The PDK used here is ASAP7 with modified .lib files: the timing, capacitance and power values were changed, while the .lef, .gds and wire RC files are unchanged. All results below are for the modified .lib, and differ from what the original PDK gives.

==> src/rtl/mem_arbiter.sv <==
// -----------------------------------------------------------------------------
// mem_arbiter
//   Shares one single-port synchronous data memory between two requesters:
//   port 0 (processor load/store path) and port 1 (loader / DMA master).
//   One access is outstanding at a time. Each access runs through a small
//   FSM (IDLE -> ACCESS [-> RDWAIT] -> IDLE). Read data is returned on a
//   shared rdata bus and qualified by a one-cycle per-port rvalid pulse.
//
// Parameters
//   AW        address width
//   DW        data width
//   PRIO_MODE 0 = round-robin (tie goes to the port not granted last),
//             1 = fixed priority (port 0 wins whenever it requests)
//
// Ports
//   Clock                    system clock, rising edge
//   Resetn                   asynchronous reset, ACTIVE HIGH despite the name
//   req0/we0/addr0/wdata0    port 0 request, held until gnt0
//   gnt0                     port 0 accepted this cycle (combinational)
//   rvalid0                  port 0 read data valid pulse
//   req1/we1/addr1/wdata1,
//   gnt1, rvalid1            same for port 1
//   rdata                    shared read data, held until the next read ends
//   mem_en/mem_we/mem_addr/
//   mem_wdata                memory-side access controls (registered)
//   mem_rdata                memory read data, valid the cycle after mem_en
//   busy                     FSM not in IDLE
// -----------------------------------------------------------------------------
module mem_arbiter #(
    parameter int AW        = 16,
    parameter int DW        = 16,
    parameter int PRIO_MODE = 0
) (
    input  logic          Clock,
    input  logic          Resetn,
    input  logic          req0,
    input  logic          we0,
    input  logic [AW-1:0] addr0,
    input  logic [DW-1:0] wdata0,
    output logic          gnt0,
    output logic          rvalid0,
    input  logic          req1,
    input  logic          we1,
    input  logic [AW-1:0] addr1,
    input  logic [DW-1:0] wdata1,
    output logic          gnt1,
    output logic          rvalid1,
    output logic [DW-1:0] rdata,
    output logic          mem_en,
    output logic          mem_we,
    output logic [AW-1:0] mem_addr,
    output logic [DW-1:0] mem_wdata,
    input  logic [DW-1:0] mem_rdata,
    output logic          busy
);

    typedef enum logic [1:0] {
        S_IDLE   = 2'd0,
        S_ACCESS = 2'd1,
        S_RDWAIT = 2'd2
    } state_t;

    state_t        r_state;
    state_t        w_next;

    logic          r_ptr;      // port preferred on a round-robin tie
    logic          r_owner;    // port that owns the access in flight
    logic          r_mem_en;
    logic          r_mem_we;
    logic [AW-1:0] r_mem_addr;
    logic [DW-1:0] r_mem_wdata;
    logic [DW-1:0] r_rdata;
    logic          r_rvalid0;
    logic          r_rvalid1;

    logic          w_idle;
    logic          w_pick1;
    logic          w_gnt0;
    logic          w_gnt1;
    logic          w_any_gnt;

    // ------------------------------------------------------------------
    // Arbitration. Port 1 wins when it is alone, or on a tie when the
    // round-robin pointer favours it. Fixed priority never lets it win a tie.
    // ------------------------------------------------------------------
    assign w_idle = (r_state == S_IDLE);

    always_comb begin
        w_pick1 = 1'b0;
        if (PRIO_MODE != 0) begin
            w_pick1 = req1 & ~req0;
        end else begin
            w_pick1 = req1 & (~req0 | r_ptr);
        end
    end

    // Grants are gated by reset too: the state is already IDLE while reset
    // is held, but requests must not see a grant during that time.
    assign w_gnt0    = w_idle & ~Resetn & req0 & ~w_pick1;
    assign w_gnt1    = w_idle & ~Resetn & w_pick1;
    assign w_any_gnt = w_gnt0 | w_gnt1;

    // ------------------------------------------------------------------
    // FSM state register
    // ------------------------------------------------------------------
    always_ff @(posedge Clock or posedge Resetn) begin
        if (Resetn) begin
            r_state <= S_IDLE;
        end else begin
            r_state <= w_next;
        end
    end

    // ------------------------------------------------------------------
    // FSM next state. In ACCESS, r_mem_we still holds the access type.
    // ------------------------------------------------------------------
    always_comb begin
        w_next = r_state;
        case (r_state)
            S_IDLE: begin
                if (w_any_gnt) begin
                    w_next = S_ACCESS;
                end
            end
            S_ACCESS: begin
                w_next = r_mem_we ? S_IDLE : S_RDWAIT;
            end
            S_RDWAIT: begin
                w_next = S_IDLE;
            end
            default: begin
                w_next = S_IDLE;
            end
        endcase
    end

    // ------------------------------------------------------------------
    // Memory-side controls, pointer and read return path.
    // Async reset clears mem_we/mem_en at once, aborting any access.
    // ------------------------------------------------------------------
    always_ff @(posedge Clock or posedge Resetn) begin
        if (Resetn) begin
            r_ptr       <= 1'b0;
            r_owner     <= 1'b0;
            r_mem_en    <= 1'b0;
            r_mem_we    <= 1'b0;
            r_mem_addr  <= '0;
            r_mem_wdata <= '0;
            r_rdata     <= '0;
            r_rvalid0   <= 1'b0;
            r_rvalid1   <= 1'b0;
        end else begin
            r_rvalid0 <= 1'b0;
            r_rvalid1 <= 1'b0;
            case (r_state)
                S_IDLE: begin
                    if (w_any_gnt) begin
                        r_mem_en    <= 1'b1;
                        r_mem_we    <= w_gnt1 ? we1    : we0;
                        r_mem_addr  <= w_gnt1 ? addr1  : addr0;
                        r_mem_wdata <= w_gnt1 ? wdata1 : wdata0;
                        r_owner     <= w_gnt1;
                        // next tie goes to the port that did not just win
                        r_ptr       <= ~w_gnt1;
                    end
                end
                S_ACCESS: begin
                    r_mem_en <= 1'b0;
                    r_mem_we <= 1'b0;
                end
                S_RDWAIT: begin
                    r_rdata <= mem_rdata;
                    if (r_owner) begin
                        r_rvalid1 <= 1'b1;
                    end else begin
                        r_rvalid0 <= 1'b1;
                    end
                end
                default: begin
                    r_mem_en <= 1'b0;
                    r_mem_we <= 1'b0;
                end
            endcase
        end
    end

    assign gnt0      = w_gnt0;
    assign gnt1      = w_gnt1;
    assign rvalid0   = r_rvalid0;
    assign rvalid1   = r_rvalid1;
    assign rdata     = r_rdata;
    assign mem_en    = r_mem_en;
    assign mem_we    = r_mem_we;
    assign mem_addr  = r_mem_addr;
    assign mem_wdata = r_mem_wdata;
    assign busy      = ~w_idle;

endmodule

==> config.mk <==
export PLATFORM = asap7
export DESIGN_NAME = mem_arbiter
export DESIGN_NICKNAME = d
export VERILOG_FILES = /design/src/rtl/mem_arbiter.sv
export SDC_FILE = /design/constraint.sdc
export NUM_CORES = 1
export LEC_CHECK = 0
export BC_NLDM_LIB_FILES = /design/modified/asap7sc7p5t_AO_RVT_FF_nldm_211120.lib /design/modified/asap7sc7p5t_INVBUF_RVT_FF_nldm_220122.lib /design/modified/asap7sc7p5t_OA_RVT_FF_nldm_211120.lib /design/modified/asap7sc7p5t_SIMPLE_RVT_FF_nldm_211120.lib /design/modified/asap7sc7p5t_SEQ_RVT_FF_nldm_220123.lib
export BUFFER_PORTS_ARGS = -buffer_cell BUFx2_ASAP7_75t_R
export CAP_MARGIN = 10
export CORE_MARGIN = 1
export CORE_UTILIZATION = 44
export CORNER = BC
export DETAILED_ROUTE_END_ITERATION = 7
export GPL_TIMING_DRIVEN = 0
export PLACE_DENSITY = 0.79
export SKIP_CTS_REPAIR_TIMING = 1
export SLEW_MARGIN = 20
export SYNTH_ARGS = -nofsm -noshare
export SYNTH_HDL_FRONTEND = slang
export SYNTH_SLANG_ARGS = --single-unit
==> constraint.sdc <==
# times in ps, capacitances in fF
create_clock -name Clock -period 460 [get_ports Clock]
set_input_delay 46 -clock Clock [delete_from_list [all_inputs] [get_ports Clock]]
set_output_delay 46 -clock Clock [all_outputs]
set_load 5 [all_outputs]
==> asap7_excerpts/config.mk <==
# Excerpt of asap7/config.mk
# A value set with ?= is a default, which the design's own settings replace.
export DONT_USE_CELLS          = *x1p*_ASAP7* *xp*_ASAP7*
export DONT_USE_CELLS          += SDF* ICG*
export MIN_ROUTING_LAYER       ?= M2
export MIN_CLK_ROUTING_LAYER   ?= M4
export MAX_ROUTING_LAYER       ?= M7
==> asap7_excerpts/tech.lef <==
# Excerpt of asap7/lef/asap7_tech_1x_201209.lef
LAYER M1
  TYPE ROUTING ;
  DIRECTION VERTICAL ;
  PITCH 0.036 ;
  WIDTH 0.018 ;
END M1
LAYER M2
  TYPE ROUTING ;
  DIRECTION HORIZONTAL ;
  WIDTH 0.018 ;
  PITCH 0.045 0.036 ;
END M2
LAYER M3
  TYPE ROUTING ;
  DIRECTION VERTICAL ;
  PITCH 0.036 ;
  WIDTH 0.018 ;
END M3
LAYER M4
  TYPE ROUTING ;
  DIRECTION HORIZONTAL ;
  PITCH 0.048 ;
  WIDTH 0.024 ;
END M4
LAYER M5
  TYPE ROUTING ;
  DIRECTION VERTICAL ;
  PITCH 0.048 ;
  WIDTH 0.024 ;
END M5
LAYER M6
  TYPE ROUTING ;
  DIRECTION HORIZONTAL ;
  PITCH 0.064 ;
  WIDTH 0.032 ;
END M6
LAYER M7
  TYPE ROUTING ;
  DIRECTION VERTICAL ;
  PITCH 0.064 ;
  WIDTH 0.032 ;
  TYPE ROUTING ;
  DIRECTION VERTICAL ;
END M7
# Excerpt of asap7/lef/asap7sc7p5t_28_R_1x_220121a.lef
SITE asap7sc7p5t
  CLASS CORE ;
  SIZE 0.054 BY 0.270 ;
END asap7sc7p5t
==> asap7_excerpts/setRC.tcl <==
# Excerpt of asap7/setRC.tcl
# kohm/um and fF/um, for estimates until the routed wires are extracted.
set_layer_rc -layer M2 -resistance 4.62311E-02 -capacitance 1.84542E-01
set_layer_rc -layer M3 -resistance 3.63251E-02 -capacitance 1.53955E-01
set_layer_rc -layer M4 -resistance 2.03083E-02 -capacitance 1.89434E-01
set_layer_rc -layer M5 -resistance 1.93005E-02 -capacitance 1.71593E-01
set_layer_rc -layer M6 -resistance 1.18619E-02 -capacitance 1.76146E-01
set_layer_rc -layer M7 -resistance 1.25311E-02 -capacitance 1.47030E-01
set_wire_rc -signal -resistance 3.23151E-02 -capacitance 1.73323E-01
set_wire_rc -clock -resistance 5.13971E-02 -capacitance 1.44549E-01
==> asap7_excerpts/modified/cells.lib <==
/* Modified .lib (not the original ASAP7 values) */
/* An excerpt, not the whole library; the values are the modified ones that the flow read. It holds,
   for a selection of cell families, the type with the most instances after synthesis of the first
   run. Some cells of the worst setup path after synthesis of the first run are included. Some of
   that path's arcs have their delay table, with only the index points near the path's slews and
   loads. Where several tables fit an arc's edges, the slowest sets its delay; tables that set no
   delay on this path are left out. The other tables are samples, cut to their first index points.
   Units and nominal conditions, the same in each file, are given once. Other cells, attributes and
   tables are omitted. */
/* /design/modified/asap7sc7p5t_AO_RVT_FF_nldm_211120.lib (modified) */
library (asap7sc7p5t_AO_RVT_FF_nldm_211120) {
  delay_model : table_lookup;
  capacitive_load_unit (1,ff);
  leakage_power_unit : "1pW";
  time_unit : "1ps";
  voltage_unit : "1V";
  nom_voltage : 0.77;
  lu_table_template (delay_template_7x7_x1) {
    variable_1 : input_net_transition;
    variable_2 : total_output_net_capacitance;
  }
  power_lut_template (power_template_7x7_x1) {
    variable_1 : input_transition_time;
    variable_2 : total_output_net_capacitance;
  }
  cell (AO21x1_ASAP7_75t_R) {
    area : 0.08748;
    leakage_power () {
      value : 104.159;
    }
    pin (Y) {
      direction : output;
      function : "(A1 * A2) + (B)";
      internal_power () {
        related_pin : "B";
        when : "(!A1 * !A2)";
        rise_power (power_template_7x7_x1) {
          index_1 ("5, 10, 20");
          index_2 ("0.72, 1.44");
          values ( \
            "0.105879, 0.11086", \
            "0.100795, 0.104893", \
            "0.097818, 0.101533" \
          );
        }
      }
    }
    pin (A1) {
      direction : input;
      capacitance : 0.77501;
    }
    pin (A2) {
      direction : input;
      capacitance : 0.792716;
    }
    pin (B) {
      direction : input;
      capacitance : 0.793079;
    }
  }
  cell (AO222x2_ASAP7_75t_R) {
    area : 0.17496;
    pin (Y) {
      direction : output;
      function : "(A1 * A2) + (B1 * B2) + (C1 * C2)";
      timing () {
        related_pin : "C1";
        timing_sense : positive_unate;
        timing_type : combinational;
        when : "(A1 * !A2 * B1 * !B2 * C2)";
        cell_fall (delay_template_7x7_x1) {
          index_1 ("20, 40, 80");
          index_2 ("1.44, 2.88");
          values ( \
            "54.2286, 59.5049", \
            "64.585, 69.4384", \
            "79.5899, 85.0743" \
          );
        }
      }
    }
    pin (A1) {
      direction : input;
      capacitance : 0.765011;
    }
    pin (A2) {
      direction : input;
      capacitance : 0.722344;
    }
    pin (B1) {
      direction : input;
      capacitance : 0.760216;
    }
    pin (B2) {
      direction : input;
      capacitance : 0.702201;
    }
    pin (C1) {
      direction : input;
      capacitance : 0.815454;
    }
    pin (C2) {
      direction : input;
      capacitance : 0.761691;
    }
  }
}
/* /design/modified/asap7sc7p5t_INVBUF_RVT_FF_nldm_220122.lib (modified) */
library (asap7sc7p5t_INVBUF_RVT_FF_nldm_211120) {
  lu_table_template (delay_template_7x7_x1) {
    variable_1 : input_net_transition;
    variable_2 : total_output_net_capacitance;
  }
  cell (BUFx2_ASAP7_75t_R) {
    area : 0.0729;
    leakage_power () {
      value : 207.009;
    }
    pin (Y) {
      direction : output;
      function : "A";
      timing () {
        related_pin : "A";
        timing_sense : positive_unate;
        timing_type : combinational;
        cell_fall (delay_template_7x7_x1) {
          index_1 ("20, 40");
          index_2 ("5.76, 11.52, 23.04, 46.08");
          values ( \
            "46.4031, 59.6467, 85.5018, 136.944", \
            "56.0283, 69.4458, 95.334, 146.734" \
          );
        }
      }
    }
    pin (A) {
      direction : input;
      capacitance : 0.738614;
    }
  }
  cell (INVx1_ASAP7_75t_R) {
    area : 0.04374;
    leakage_power () {
      value : 75.9957;
    }
    pin (Y) {
      direction : output;
      function : "!A";
      timing () {
        related_pin : "A";
        timing_sense : negative_unate;
        timing_type : combinational;
        cell_fall (delay_template_7x7_x1) {
          index_1 ("5, 10");
          index_2 ("11.52, 23.04, 46.08");
          values ( \
            "36.2402, 68.6493, 133.539", \
            "38.132, 70.536, 135.38" \
          );
        }
      }
    }
    pin (A) {
      direction : input;
      capacitance : 0.827296;
    }
  }
}
/* /design/modified/asap7sc7p5t_OA_RVT_FF_nldm_211120.lib (modified) */
library (asap7sc7p5t_OA_RVT_FF_nldm_211120) {
  lu_table_template (delay_template_7x7_x1) {
    variable_1 : input_net_transition;
    variable_2 : total_output_net_capacitance;
  }
  power_lut_template (power_template_7x7_x1) {
    variable_1 : input_transition_time;
    variable_2 : total_output_net_capacitance;
  }
  cell (OA21x2_ASAP7_75t_R) {
    area : 0.10206;
    leakage_power () {
      value : 219.027;
    }
    pin (Y) {
      direction : output;
      function : "(A1 * B) + (A2 * B)";
      timing () {
        related_pin : "A1";
        timing_sense : positive_unate;
        timing_type : combinational;
        cell_rise (delay_template_7x7_x1) {
          index_1 ("5, 10, 20");
          index_2 ("1.44, 2.88, 5.76");
          values ( \
            "26.8262, 31.1666, 38.6014", \
            "29.3328, 33.6743, 41.1033", \
            "34.1387, 38.4355, 45.8493" \
          );
        }
      }
      internal_power () {
        related_pin : "B";
        when : "(!A1 * A2)";
        rise_power (power_template_7x7_x1) {
          index_1 ("5, 10, 20");
          index_2 ("1.44, 2.88");
          values ( \
            "0.229944, 0.240585", \
            "0.223696, 0.233631", \
            "0.218659, 0.225768" \
          );
        }
      }
    }
    pin (A1) {
      direction : input;
      capacitance : 0.791497;
    }
    pin (A2) {
      direction : input;
      capacitance : 0.830067;
    }
    pin (B) {
      direction : input;
      capacitance : 0.814491;
    }
  }
}
/* /design/modified/asap7sc7p5t_SIMPLE_RVT_FF_nldm_211120.lib (modified) */
library (asap7sc7p5t_SIMPLE_RVT_FF_nldm_250407) {
  lu_table_template (delay_template_7x7) {
    variable_1 : input_net_transition;
    variable_2 : total_output_net_capacitance;
  }
  cell (AND3x1_ASAP7_75t_R) {
    area : 0.08748;
    cell_leakage_power : 118.647;
    leakage_power () {
      value : 118.647;
    }
    pin (Y) {
      direction : output;
      function : "(A * B * C)";
    }
    pin (A) {
      direction : input;
      capacitance : 0.797053;
    }
    pin (B) {
      direction : input;
      capacitance : 0.747185;
    }
    pin (C) {
      direction : input;
      capacitance : 0.787409;
    }
  }
  cell (AND5x2_ASAP7_75t_R) {
    area : 0.2916;
    pin (Y) {
      direction : output;
      function : "(A * B * C * D * E)";
      timing () {
        related_pin : "D";
        timing_sense : positive_unate;
        timing_type : combinational;
        cell_fall (delay_template_7x7) {
          index_1 ("160, 320");
          index_2 ("5.76, 11.52");
          values ( \
            "91.1293, 102.614", \
            "121.336, 133.319" \
          );
        }
      }
    }
    pin (A) {
      direction : input;
      capacitance : 1.32569;
    }
    pin (B) {
      direction : input;
      capacitance : 1.26709;
    }
    pin (C) {
      direction : input;
      capacitance : 1.30588;
    }
    pin (D) {
      direction : input;
      capacitance : 1.26525;
    }
    pin (E) {
      direction : input;
      capacitance : 1.25095;
    }
  }
  cell (NAND2x1_ASAP7_75t_R) {
    area : 0.08748;
    cell_leakage_power : 136.553;
    leakage_power () {
      value : 136.553;
    }
    pin (Y) {
      direction : output;
      function : "(!A) + (!B)";
      timing () {
        related_pin : "A";
        timing_sense : negative_unate;
        timing_type : combinational;
        cell_rise (delay_template_7x7) {
          index_1 ("5, 10");
          index_2 ("0.72, 1.44, 2.88");
          values ( \
            "9.15083, 11.5135, 16.1062", \
            "11.0849, 13.4617, 18.0856" \
          );
        }
      }
    }
    pin (A) {
      direction : input;
      capacitance : 1.19767;
    }
    pin (B) {
      direction : input;
      capacitance : 1.19941;
    }
  }
  cell (NOR2x1_ASAP7_75t_R) {
    area : 0.08748;
    cell_leakage_power : 111.93;
    leakage_power () {
      value : 111.93;
    }
    pin (Y) {
      direction : output;
      function : "(!A * !B)";
      timing () {
        related_pin : "A";
        timing_sense : negative_unate;
        timing_type : combinational;
        cell_rise (delay_template_7x7) {
          index_1 ("5, 10");
          index_2 ("0.72, 1.44, 2.88");
          values ( \
            "13.9348, 17.8145, 25.4026", \
            "16.4378, 20.4413, 28.0674" \
          );
        }
      }
    }
    pin (A) {
      direction : input;
      capacitance : 1.37269;
    }
    pin (B) {
      direction : input;
      capacitance : 1.39128;
    }
  }
  cell (OR3x2_ASAP7_75t_R) {
    area : 0.10206;
    cell_leakage_power : 261.925;
    leakage_power () {
      value : 261.925;
    }
    pin (Y) {
      direction : output;
      function : "(A) + (B) + (C)";
      timing () {
        related_pin : "A";
        timing_sense : positive_unate;
        timing_type : combinational;
        cell_rise (delay_template_7x7) {
          index_1 ("5, 10");
          index_2 ("1.44, 2.88");
          values ( \
            "19.7866, 23.605", \
            "22.4128, 26.2273" \
          );
        }
      }
    }
    pin (A) {
      direction : input;
      capacitance : 0.850942;
    }
    pin (B) {
      direction : input;
      capacitance : 0.797074;
    }
    pin (C) {
      direction : input;
      capacitance : 0.83643;
    }
  }
  cell (TIEHIx1_ASAP7_75t_R) {
    area : 0.04374;
    cell_leakage_power : 1.107;
    leakage_power () {
      value : 1.107;
    }
    pin (H) {
      direction : output;
      function : "1";
    }
  }
}
/* /design/modified/asap7sc7p5t_SEQ_RVT_FF_nldm_220123.lib (modified) */
library (asap7sc7p5t_SEQ_RVT_FF_nldm_220123) {
  lu_table_template (delay_template_7x7) {
    variable_1 : input_net_transition;
    variable_2 : total_output_net_capacitance;
  }
  power_lut_template (passive_power_template_7x1) {
    variable_1 : input_transition_time;
  }
  cell (DFFASRHQNx1_ASAP7_75t_R) {
    area : 0.37908;
    leakage_power () {
      value : 274.566;
    }
    pin (QN) {
      direction : output;
      function : "IQN";
      timing () {
        related_pin : "CLK";
        timing_sense : non_unate;
        timing_type : rising_edge;
        cell_rise (delay_template_7x7) {
          index_1 ("5, 10");
          index_2 ("0.72, 1.44");
          values ( \
            "50.6131, 55.4518", \
            "52.6888, 57.5414" \
          );
        }
      }
    }
    pin (CLK) {
      direction : input;
      capacitance : 0.588688;
      internal_power () {
        when : "(!D * !RESETN * !SETN * !QN)";
        rise_power (passive_power_template_7x1) {
          index_1 ("5, 10");
          values ( \
            "0.244185, 0.240652" \
          );
        }
      }
    }
    pin (D) {
      direction : input;
      capacitance : 0.729412;
    }
    pin (RESETN) {
      direction : input;
      capacitance : 0.939404;
    }
    pin (SETN) {
      direction : input;
      capacitance : 1.36242;
    }
    ff (IQN,IQNN) {
      clear : "!SETN";
      clocked_on : "CLK";
      next_state : "!D";
      preset : "!RESETN";
    }
  }
}
# results with the modified .lib
# The excerpt's cells in the synthesized netlist of the first run
[synth_cells_by_type]
columns = ["cell_type", "count", "total_area_um2"]
rows = [
  ["INVx1", 59, 2.581],
  ["DFFASRHQNx1", 56, 21.228],
  ["OA21x2", 31, 3.164],
  ["AO21x1", 31, 2.712],
  ["AO222x2", 20, 3.499],
  ["BUFx2", 11, 0.802],
  ["NAND2x1", 5, 0.437],
  ["AND3x1", 3, 0.262],
  ["NOR2x1", 3, 0.262],
  ["AND5x2", 1, 0.292],
  ["OR3x2", 1, 0.102],
  ["TIEHIx1", 1, 0.044],
  ["other types (8)", 22, 3.047],
  ["total", 244, 38.433],
]

# Worst setup path after synthesis of the first run, arc by arc
# Ideal clock, no wire load.
[synth_path_start]
kind = "in2reg"
input_arrival_ps = 46.0
[synth_path_arcs]
columns = ["cell_type", "arc", "edges", "in_slew_ps", "load_cap_fF", "cell_delay_ps"]
rows = [
  ["INVx1", "A to Y", "rise to fall", 0.0, 55.14, 157.2],
  ["AND5x2", "D to Y", "fall to fall", 329.0, 6.20, 124.0],
  ["BUFx2", "A to Y", "fall to fall", 38.0, 12.35, 70.3],
  ["AO222x2", "C1 to Y", "fall to fall", 64.7, 0.73, 71.2],
]
[synth_path_end]
arrival_ps = 468.8
t_required_ps = 449.2
setup_slack_ps = -19.6

# results with the modified .lib
==> results of run 1 <==
[sequential cells by signal (all words and copies together) (netlist names)]
register   count
mem_addr      16
rdata         16
r_owner        1
mem_we         1
rvalid1        1
r_ptr          1
rvalid0        1
r_state        2
mem_wdata     16
mem_en         1
[metrics by stage]
step                utilization  std cells  setup TNS (ps)  total power, mW  setup slack [ps]
floorplan                     -        299               0            0.555              90.8
global placement          0.622        507               0            0.687             0.171
detailed placement        0.622        507          -0.421            0.692            -0.421
CTS                       0.634        515           -9.72            0.832             -9.25
global route              0.731        623               0            0.917              1.19
finish                    0.731        623               0            0.891              14.5
[per-layer routing]
layer	part of all wire	track usage	vias to the layer above
M5	0.090	0.0563	0
M6	0	0	0
M2	0.30	0.184	1911
M7	0	0	-
M1	-	-	1397
M3	0.50	0.177	287
M4	0.11	0.0312	102
[cell families (layout without fill, tap and decap cells)]
| kind of cell | Yosys count | count (layout) | share of synthesized area |
|---|---|---|---|
| simple gates | 16 | 16 | 0.0455 |
| buf+inv | 75 | 331 | 0.105 |
| flops | 56 | 56 | 0.552 |
| compound gates | 96 | 96 | 0.296 |
| other cells | 1 | 56 | 0.00114 |
[critical path: stages (launching register included)]
cell and delay (ps):
DFFASRHQNx1 84, NAND2x1 34, AND5x2 65, BUFx2 64, BUFx2 56
[power by group]
group,leakage [nW],switching [mW],internal [mW],total [mW]
Combinational,44.7,0.280,0.243,0.523
Sequential,9.53,0.0287,0.201,0.230
Clock,2.08,0.0675,0.0709,0.138
[final cells by class]
| class | instances | area, sq um | share of cell area |
|---|---|---|---|
| Sequential cell | 56 | 21.2 | 0.341 |
| Timing Repair Buffer | 249 | 18.5 | 0.297 |
| Multi-Input combinational cell | 112 | 13.2 | 0.212 |
| Inverter | 59 | 2.60 | 0.0416 |
| Tie cell | 56 | 2.45 | 0.0393 |
| Tap cell | 68 | 1.98 | 0.0318 |
| Buffer | 15 | 1.30 | 0.0208 |
| Clock buffer | 7 | 0.977 | 0.0157 |
| Clock inverter | 1 | 0.0729 | 0.00117 |
[path summary, 6_finish.rpt]
kind,slack [ps],cells past startpoint,from,endpoint
max in group asynchronous,257,6,Resetn,r_owner
worst max register to register,41,8,r_state[0],mem_wdata[14]
worst min register to register,54,1,mem_we,r_state[1]
worst max-delay path,15,4,r_ptr,gnt1
worst min-delay path,-6,3,addr0[9],mem_addr[9]
min in group asynchronous,26,4,Resetn,mem_addr[0]
[cells in the mapped netlist]
| master | number |
|---|---|
| OR2x2 | 1 |
| AND3x1 | 3 |
| BUFx3 | 1 |
| OR3x2 | 1 |
| AO21x1 | 31 |
| NOR2x1 | 3 |
| INVx1 | 59 |
| AND5x2 | 1 |
| DFFASRHQNx1 | 56 |
| NAND3x1 | 1 |
| AO222x2 | 20 |
| OA22x2 | 13 |
| NAND2x1 | 5 |
| BUFx6f | 3 |
| NAND2x2 | 1 |
| OA211x2 | 1 |
| TIEHIx1 | 1 |
| BUFx2 | 11 |
| OA21x2 | 31 |
| BUFx4f | 1 |
[placed cells by master (no fill, tap or decap)]
cell type / count
AND3x1: 3
AND5x2: 1
AO21x1: 31
AO222x2: 20
BUFx12: 1
BUFx12f: 1
BUFx2: 260
BUFx24: 1
BUFx3: 4
BUFx4f: 1
BUFx6f: 2
BUFx8: 1
DFFASRHQNx1: 56
INVx1: 58
INVx2: 1
INVx3: 1
NAND2x1: 5
NAND2x2: 1
NAND3x1: 1
NOR2x1: 2
NOR2x2: 1
OA211x2: 1
OA21x2: 31
OA22x2: 13
OR2x2: 1
OR3x2: 1
TIEHIx1: 56
==> run metrics, run 1 <==
die height 11.3 um; ant diodes 0; area share of the largest cell type after synthesis 0.552; Global Route Usage Sum 0.0907; CTS Root Cell BUFx2; TritonCTS Buffers 5; # DRC 0; core area 85.3 sq um; full die area 129 sq um; CP Max Fanout 10; PD cells 14300 mW/mm^2; Initial Util 0.451; Final setup viols 0; Routability Congestion 0.537; Hold WS -5.78 ps; yosys warns 1; WL final 1080 um; fin. max-slew vios 0; Worst Skew 9.10 ps; max frequency 2240 MHz; Design Area, Final 62.3 sq um; Hold Crit Class input port to flip-flop; count of cell types in the netlist 20; Skew-Pair Late Insertion Delay 94 ps; CTS tree done; Clock Sinks 56; fraction of layout cells with a size suffix above 1 0.618; Final #Nets 640; DRT Pass-1 Iters 4; Synth Register Bits 56; failing checks hold timing; vias in the first global route 3283; Crit path arrival time 399 ps; depth of the CTS H-tree 2; I/O pin total 141; VDD IR max 4340 uV; routed wire length on M4 117 um; P&R area growth vs syn 62.2%; Rel. slew slack 0.738; CP Capture Type output port; vias per cell 5.93; Final min period 445 ps; Period Utilization, post-route 0.968; post-synthesis cell area 38.4 sq um; RSZ-0062 raised after global routing false; Detailed Route Iter0 Violations 68; CTS Buffer Depth 2; Syn Inst Count 244; WP data required 414 ps; Final Hold Vio Count 6; fillcell total 437; Leakage 56.3 nW; max-cap viol count 0; WS Path Type flip-flop to output port; buffers added on ports 140; register area share after synthesis 0.552; status finished with violations; vias 3697; FP Rows 34; Synth area leaders DFFASRHQNx1 55%, AO222x2 9.1%, OA21x2 8.2%; Worst Tran Pin Value 83.8 ps; DR WL M3 544 um; Mapped Avg Cell Area 0.158 sq um; WL per Instance 1.73 um; M2 WL 320 um; chip width 11.3 um; largest net degree at the start of global routing 59; first-pass GRT wire length 1480 um; gr ovfl total 0; DRT antenna net count 0; dpl cell area 53.0 sq um; clock-pin transition on the worst setup and hold timing paths 77 ps; cell accounting for the most synthesized area DFFASRHQNx1; HPWL Detailed 741 um; Worst Setup Start Kind flip-flop
No activity file was read; power rests on OpenSTA's default activity.
==> run 2, diff against run 1 <==
Settings changed: CORE_UTILIZATION 44 to 37, PLACE_DENSITY 0.79 to 0.68.
# results with the modified .lib
==> run metrics, run 2 (synthesis gave the netlist of run 1 again) <==
gr ovfl total 0 (unchanged); Worst R2R Setup Slack 43 ps (+2 ps); WP data required 414 ps (about the same); DRT Pass-1 Iters 4 (unchanged); DR WL M3 503 um (-7.5%); Design Area, Final 62.6 sq um (+0.35%); commonest non-fill, non-tap cells in the layout 260 x BUFx2, 58 x INVx1, 56 x DFFASRHQNx1, 56 x TIEHIx1; Worst Hold End mem_wdata[0]; CP Capture Type output port; vias 3659 (-1.0%); hold_sp wdata0[0]; full die area 149 sq um (+15%); Final min period 433 ps (-12.3 ps); DRT antenna net count 0 (unchanged); Final Hold Vio Count 7 (+1); Power, Total 0.883 mW (-0.85%); core area 101 sq um (+19%); RSZ-0062 raised after global routing false; depth of the CTS H-tree 2 (unchanged); CTS Buffer Depth 2 (unchanged); PD cells 14100 mW/mm^2 (-1.2%); first-pass GRT wire length 1440 um (-3.0%); die height 12.2 um (+7.5%); RR Endpoint mem_addr[2]; Rel. slew slack 0.716 (-0.0225); Routability Congestion 0.526 (-2.1%); final core occ 0.617 (-0.114); # DRC 0 (unchanged); fraction of layout cells with a size suffix above 1 0.617 (-0.00111); commonest non-fill, non-tap cell in the layout BUFx2; CP Max Fanout 8 (-2); FF-to-FF Start r_state[0]; Global Route Usage Sum 0.0750 (-0.0157); Hold WS -6.75 ps (-0.979 ps); setup TNS 0 ps (unchanged); clock-pin transition on the worst setup and hold timing paths 75 ps (-2 ps); post-route setup slack 26.8 ps (+12.3 ps); chip width 12.2 um (+7.5%); CTS Root Cell BUFx2; worst hold stages 3 (unchanged); vias per cell 5.81 (-2.1%); Worst Skew 8.92 ps (-0.182 ps); status finished with violations; TritonCTS Buffers 5 (unchanged); Hold Crit Class input port to flip-flop; WS Path Type flip-flop to output port; top sig layer M5; dpl cell area 53.2 sq um (+0.33%); CTS tree done; fillcell total 580 (+33%); R2R cell count 8 (unchanged); HPWL Detailed 713 um (-3.8%); WL final 1040 um (-3.7%); Worst Tran Pin Value 91.0 ps (+7.19 ps); largest net degree at the start of global routing 59 (unchanged); max frequency 2310 MHz (+2.8%); max-cap viol count 0 (unchanged); buffers added on ports 140 (unchanged); failing checks hold timing; ant diodes 0 (unchanged); post-placement setup slack -1.10 ps (-0.680 ps); Initial Util 0.379 (-0.0718); fin cells 630 (+1.1%); routed wire length on M4 116 um (-0.85%); I/O pin total 141 (unchanged); Final #Nets 641 (+0.16%); Clock Sinks 56 (unchanged); Leakage 56.4 nW (+0.12%); Crit path arrival time 387 ps (-12 ps); Skew-Pair Late Insertion Delay 94 ps (about the same); Period Utilization, post-route 0.942 (-0.0267); placed cell count 513 (+1.2%); M2 WL 333 um (+4.1%); Detailed Route Iter0 Violations 78 (+15%); vias in the first global route 3230 (-1.6%); Final setup viols 0 (unchanged); VDD IR max 4910 uV (+13%); Worst Setup Start Kind flip-flop; fin. max-slew vios 0 (unchanged); P&R area growth vs syn 62.8%; FP Rows 37 (+8.8%); WL per Instance 1.65 um (-4.8%)
==> run 2: metal layers <==
layer,up-vias,track usage
M1,1399,-
M2,1922,0.147
M3,247,0.143
M4,91,0.0329
M5,0,0.0495
M6,0,0
M7,-,0
==> run 2: area by class of cell <==
cell class / instances / area (sq um) / share of cell area
tie cells: 56 / 2.45 / 0.0392
inverters: 59 / 2.60 / 0.0415
well taps: 74 / 2.16 / 0.0345
clock buffers: 8 / 1.01 / 0.0161
plain buffers: 14 / 1.22 / 0.0196
repair buffers: 251 / 18.8 / 0.300
multi-input cells: 112 / 13.1 / 0.210
flip-flops and latches: 56 / 21.2 / 0.339
==> run 2: power by group <==
group          total, mW  internal, mW  switching, mW
clock network      0.136        0.0705         0.0651
registers          0.229         0.201         0.0277
logic              0.519         0.243          0.276
==> run 2: how the worst max path moves through the flow <==
stage	from	end
after global routing	r_state[0]	gnt0
after CTS	r_state[0]	gnt0
after global placement	Resetn	gnt1
after detailed placement	Resetn	gnt1
after floorplan	Resetn	mem_wdata[10]
final	r_state[0]	gnt0
==> run 2: worst max-delay path: stages, from the launching register on <==
cell and delay (ps):
DFFASRHQNx1 75, BUFx6f 40, NAND2x2 18, NOR2x1 28, OA211x2 80, BUFx4f 49
==> run 3, diff against run 2 <==
Settings changed: MAX_ROUTING_LAYER set to M5, PLACE_DENSITY 0.68 to not set, PLACE_DENSITY_LB_ADDON set to 0.3.
# results with the modified .lib
==> run metrics, run 3 (synthesis gave the netlist of run 1 again) <==
vias 3625 (-0.93%); TritonCTS Buffers 5 (unchanged); post-placement setup slack -3.92 ps (-2.82 ps); placed cell count 513 (unchanged); Clk pwr share 0.129 (-0.025); Initial Util 0.379 (unchanged); commonest non-fill, non-tap cells in the layout 261 x BUFx2, 58 x INVx1, 56 x DFFASRHQNx1, 56 x TIEHIx1; buffers added on ports 140 (unchanged); crit-path max cell delay 84 ps (+4 ps); Final Hold Vio Count 7 (unchanged); largest net degree at the start of global routing 59 (unchanged); clock-pin transition on the worst setup and hold timing paths 74 ps (about the same); fin. max-slew vios 0 (unchanged); switching part of the total 0.430 (+0.0122); Hold Crit Class input port to flip-flop; WL final 1050 um (+0.96%); failing checks hold timing; Final #Nets 643 (+0.31%); Worst Skew 9.55 ps (+0.629 ps); Clock Sinks 56 (unchanged); Worst R2R Setup Slack 43 ps (about the same); Final min period 448 ps (+15.2 ps); fraction of layout cells with a size suffix above 1 0.618 (+0.00137); post-route setup slack 11.6 ps (-15.2 ps); CP Max Fanout 10 (+2); M2 WL 377 um (+13%); status finished with violations; # DRC 0 (unchanged); cells along the critical path NAND2x1, AND5x2, BUFx2, BUFx2; HPWL Detailed 715 um (+0.28%); top sig layer M5; Detailed Route Iter0 Violations 113 (+45%); CTS Buffer Depth 2 (unchanged); switching power total 0.370 mW (+0.26%); Final setup viols 0 (unchanged); Crit path arrival time 402 ps (+15 ps); Hold WS -5.90 ps (+0.853 ps); Period Utilization, post-route 0.975 (+0.0331); I/O pin total 141 (unchanged); gr ovfl total 0 (unchanged); Skew-Pair Late Insertion Delay 95 ps (about the same); DRT antenna net count 0 (unchanged); FP Rows 37 (unchanged); dpl cell area 53.2 sq um (unchanged); final core occ 0.616 (about the same); vias in the first global route 3118 (-3.5%); Pint 0.490 mW (-4.6%); first-pass GRT wire length 1460 um (+1.8%); VDD IR max 4220 uV (-14%); worst path bufs/invs 2 (unchanged); depth of the CTS H-tree 2 (unchanged); Power, Total 0.860 mW (-2.6%); Rel. slew slack 0.718 (+0.00251); fin cells 632 (+0.32%); worst hold stages 3 (unchanged); R2R cell count 8 (unchanged); Worst Hold End mem_addr[13]; CP Capture Type output port; WP data required 414 ps (about the same); Worst Tran Pin Value 90.2 ps (-0.803 ps); DR WL M3 498 um (-0.99%); Design Area, Final 62.5 sq um (about the same); sequential share of power 0.266 (+0.007); Leakage 56.1 nW (-0.45%); max-cap viol count 0 (unchanged); RR Endpoint mem_addr[2]; commonest non-fill, non-tap cell in the layout BUFx2; core area 101 sq um (unchanged); CTS tree done; FF-to-FF Start r_state[0]; Worst Setup Start Kind flip-flop; P&R area growth vs syn 62.6% (about the same); Slowest cell on crit path DFFASRHQNx1; most used cell, CP BUFx2; full die area 149 sq um (unchanged); vias per cell 5.74 (-1.2%); die height 12.2 um (unchanged); family with the most delay on the worst path buffers and inverters; setup TNS 0 ps (unchanged); routed wire length on M4 84 um (-28%); CTS Root Cell BUFx2; PD cells 13800 mW/mm^2 (-2.5%); max frequency 2230 MHz (-3.4%); DRT Pass-1 Iters 3 (-1); Global Route Usage Sum 0.0986 (+0.0237); Combinational Power Share 0.605 (+0.017); hold_sp addr0[13]; WL per Instance 1.66 um (+0.64%); WS Path Type flip-flop to output port; Routability Congestion 0.563 (+7.0%); ant diodes 0 (unchanged); chip width 12.2 um (unchanged)
## run 3: changes by cell type in the layout (fill, tap and decap cells not counted)
cell	previous run	this run
BUFx8	1	2
BUFx16f	1	0
BUFx3	4	5
BUFx12	2	0
BUFx10	1	0
BUFx12f	0	2
INVx3	0	1
BUFx2	260	261
## run 3: cell type report
class                   instances  area, sq um
repair buffers                252         18.9
plain buffers                  15         1.30
multi-input cells             112         13.1
clock inverters                 1       0.0729
well taps                      74         2.16
clock buffers                   7        0.714
fillers                       564         38.9
inverters                      59         2.60
tie cells                      56         2.45
flip-flops and latches         56         21.2
## run 3: worst max path at each step
stage / start / end / slack, ps / cells after the start
final: r_ptr / gnt1 / 12 / 4
after global routing: r_ptr / gnt1 / -0.5 / 4
after CTS: r_state[0] / gnt0 / -11 / 6
after detailed placement: Resetn / gnt1 / -4 / 5
after global placement: Resetn / gnt1 / 0.2 / 5
after floorplan: Resetn / mem_wdata[10] / 91 / 4
## run 3: worst register-to-register path, delay by kind of cell, from the launching register on
| kind | cells | stage delay [ps] |
|---|---|---|
| DFF | 1 | 76 |
| buffers and inverters | 4 | 155 |
| AOI/OAI and AO/OA | 2 | 138 |
| and+or+nand+nor | 2 | 48 |
## run 3: layer usage
metal,up-vias,GRT usage
M1,1404,-
M2,1901,0.169
M3,234,0.135
M4,86,0.0254
M5,0,0.0473
M6,0,-
M7,-,-
## run 3: power groups by stage
stage	Clock, mW	Combinational [mW]	Sequential [mW]
3_3_place_gp	0	0.458	0.230
6_report	0.111	0.521	0.229
4_1_cts	0.113	0.462	0.229
3_5_place_dp	0	0.460	0.231
2_1_floorplan	0	0.328	0.227
5_1_grt	0.118	0.539	0.233
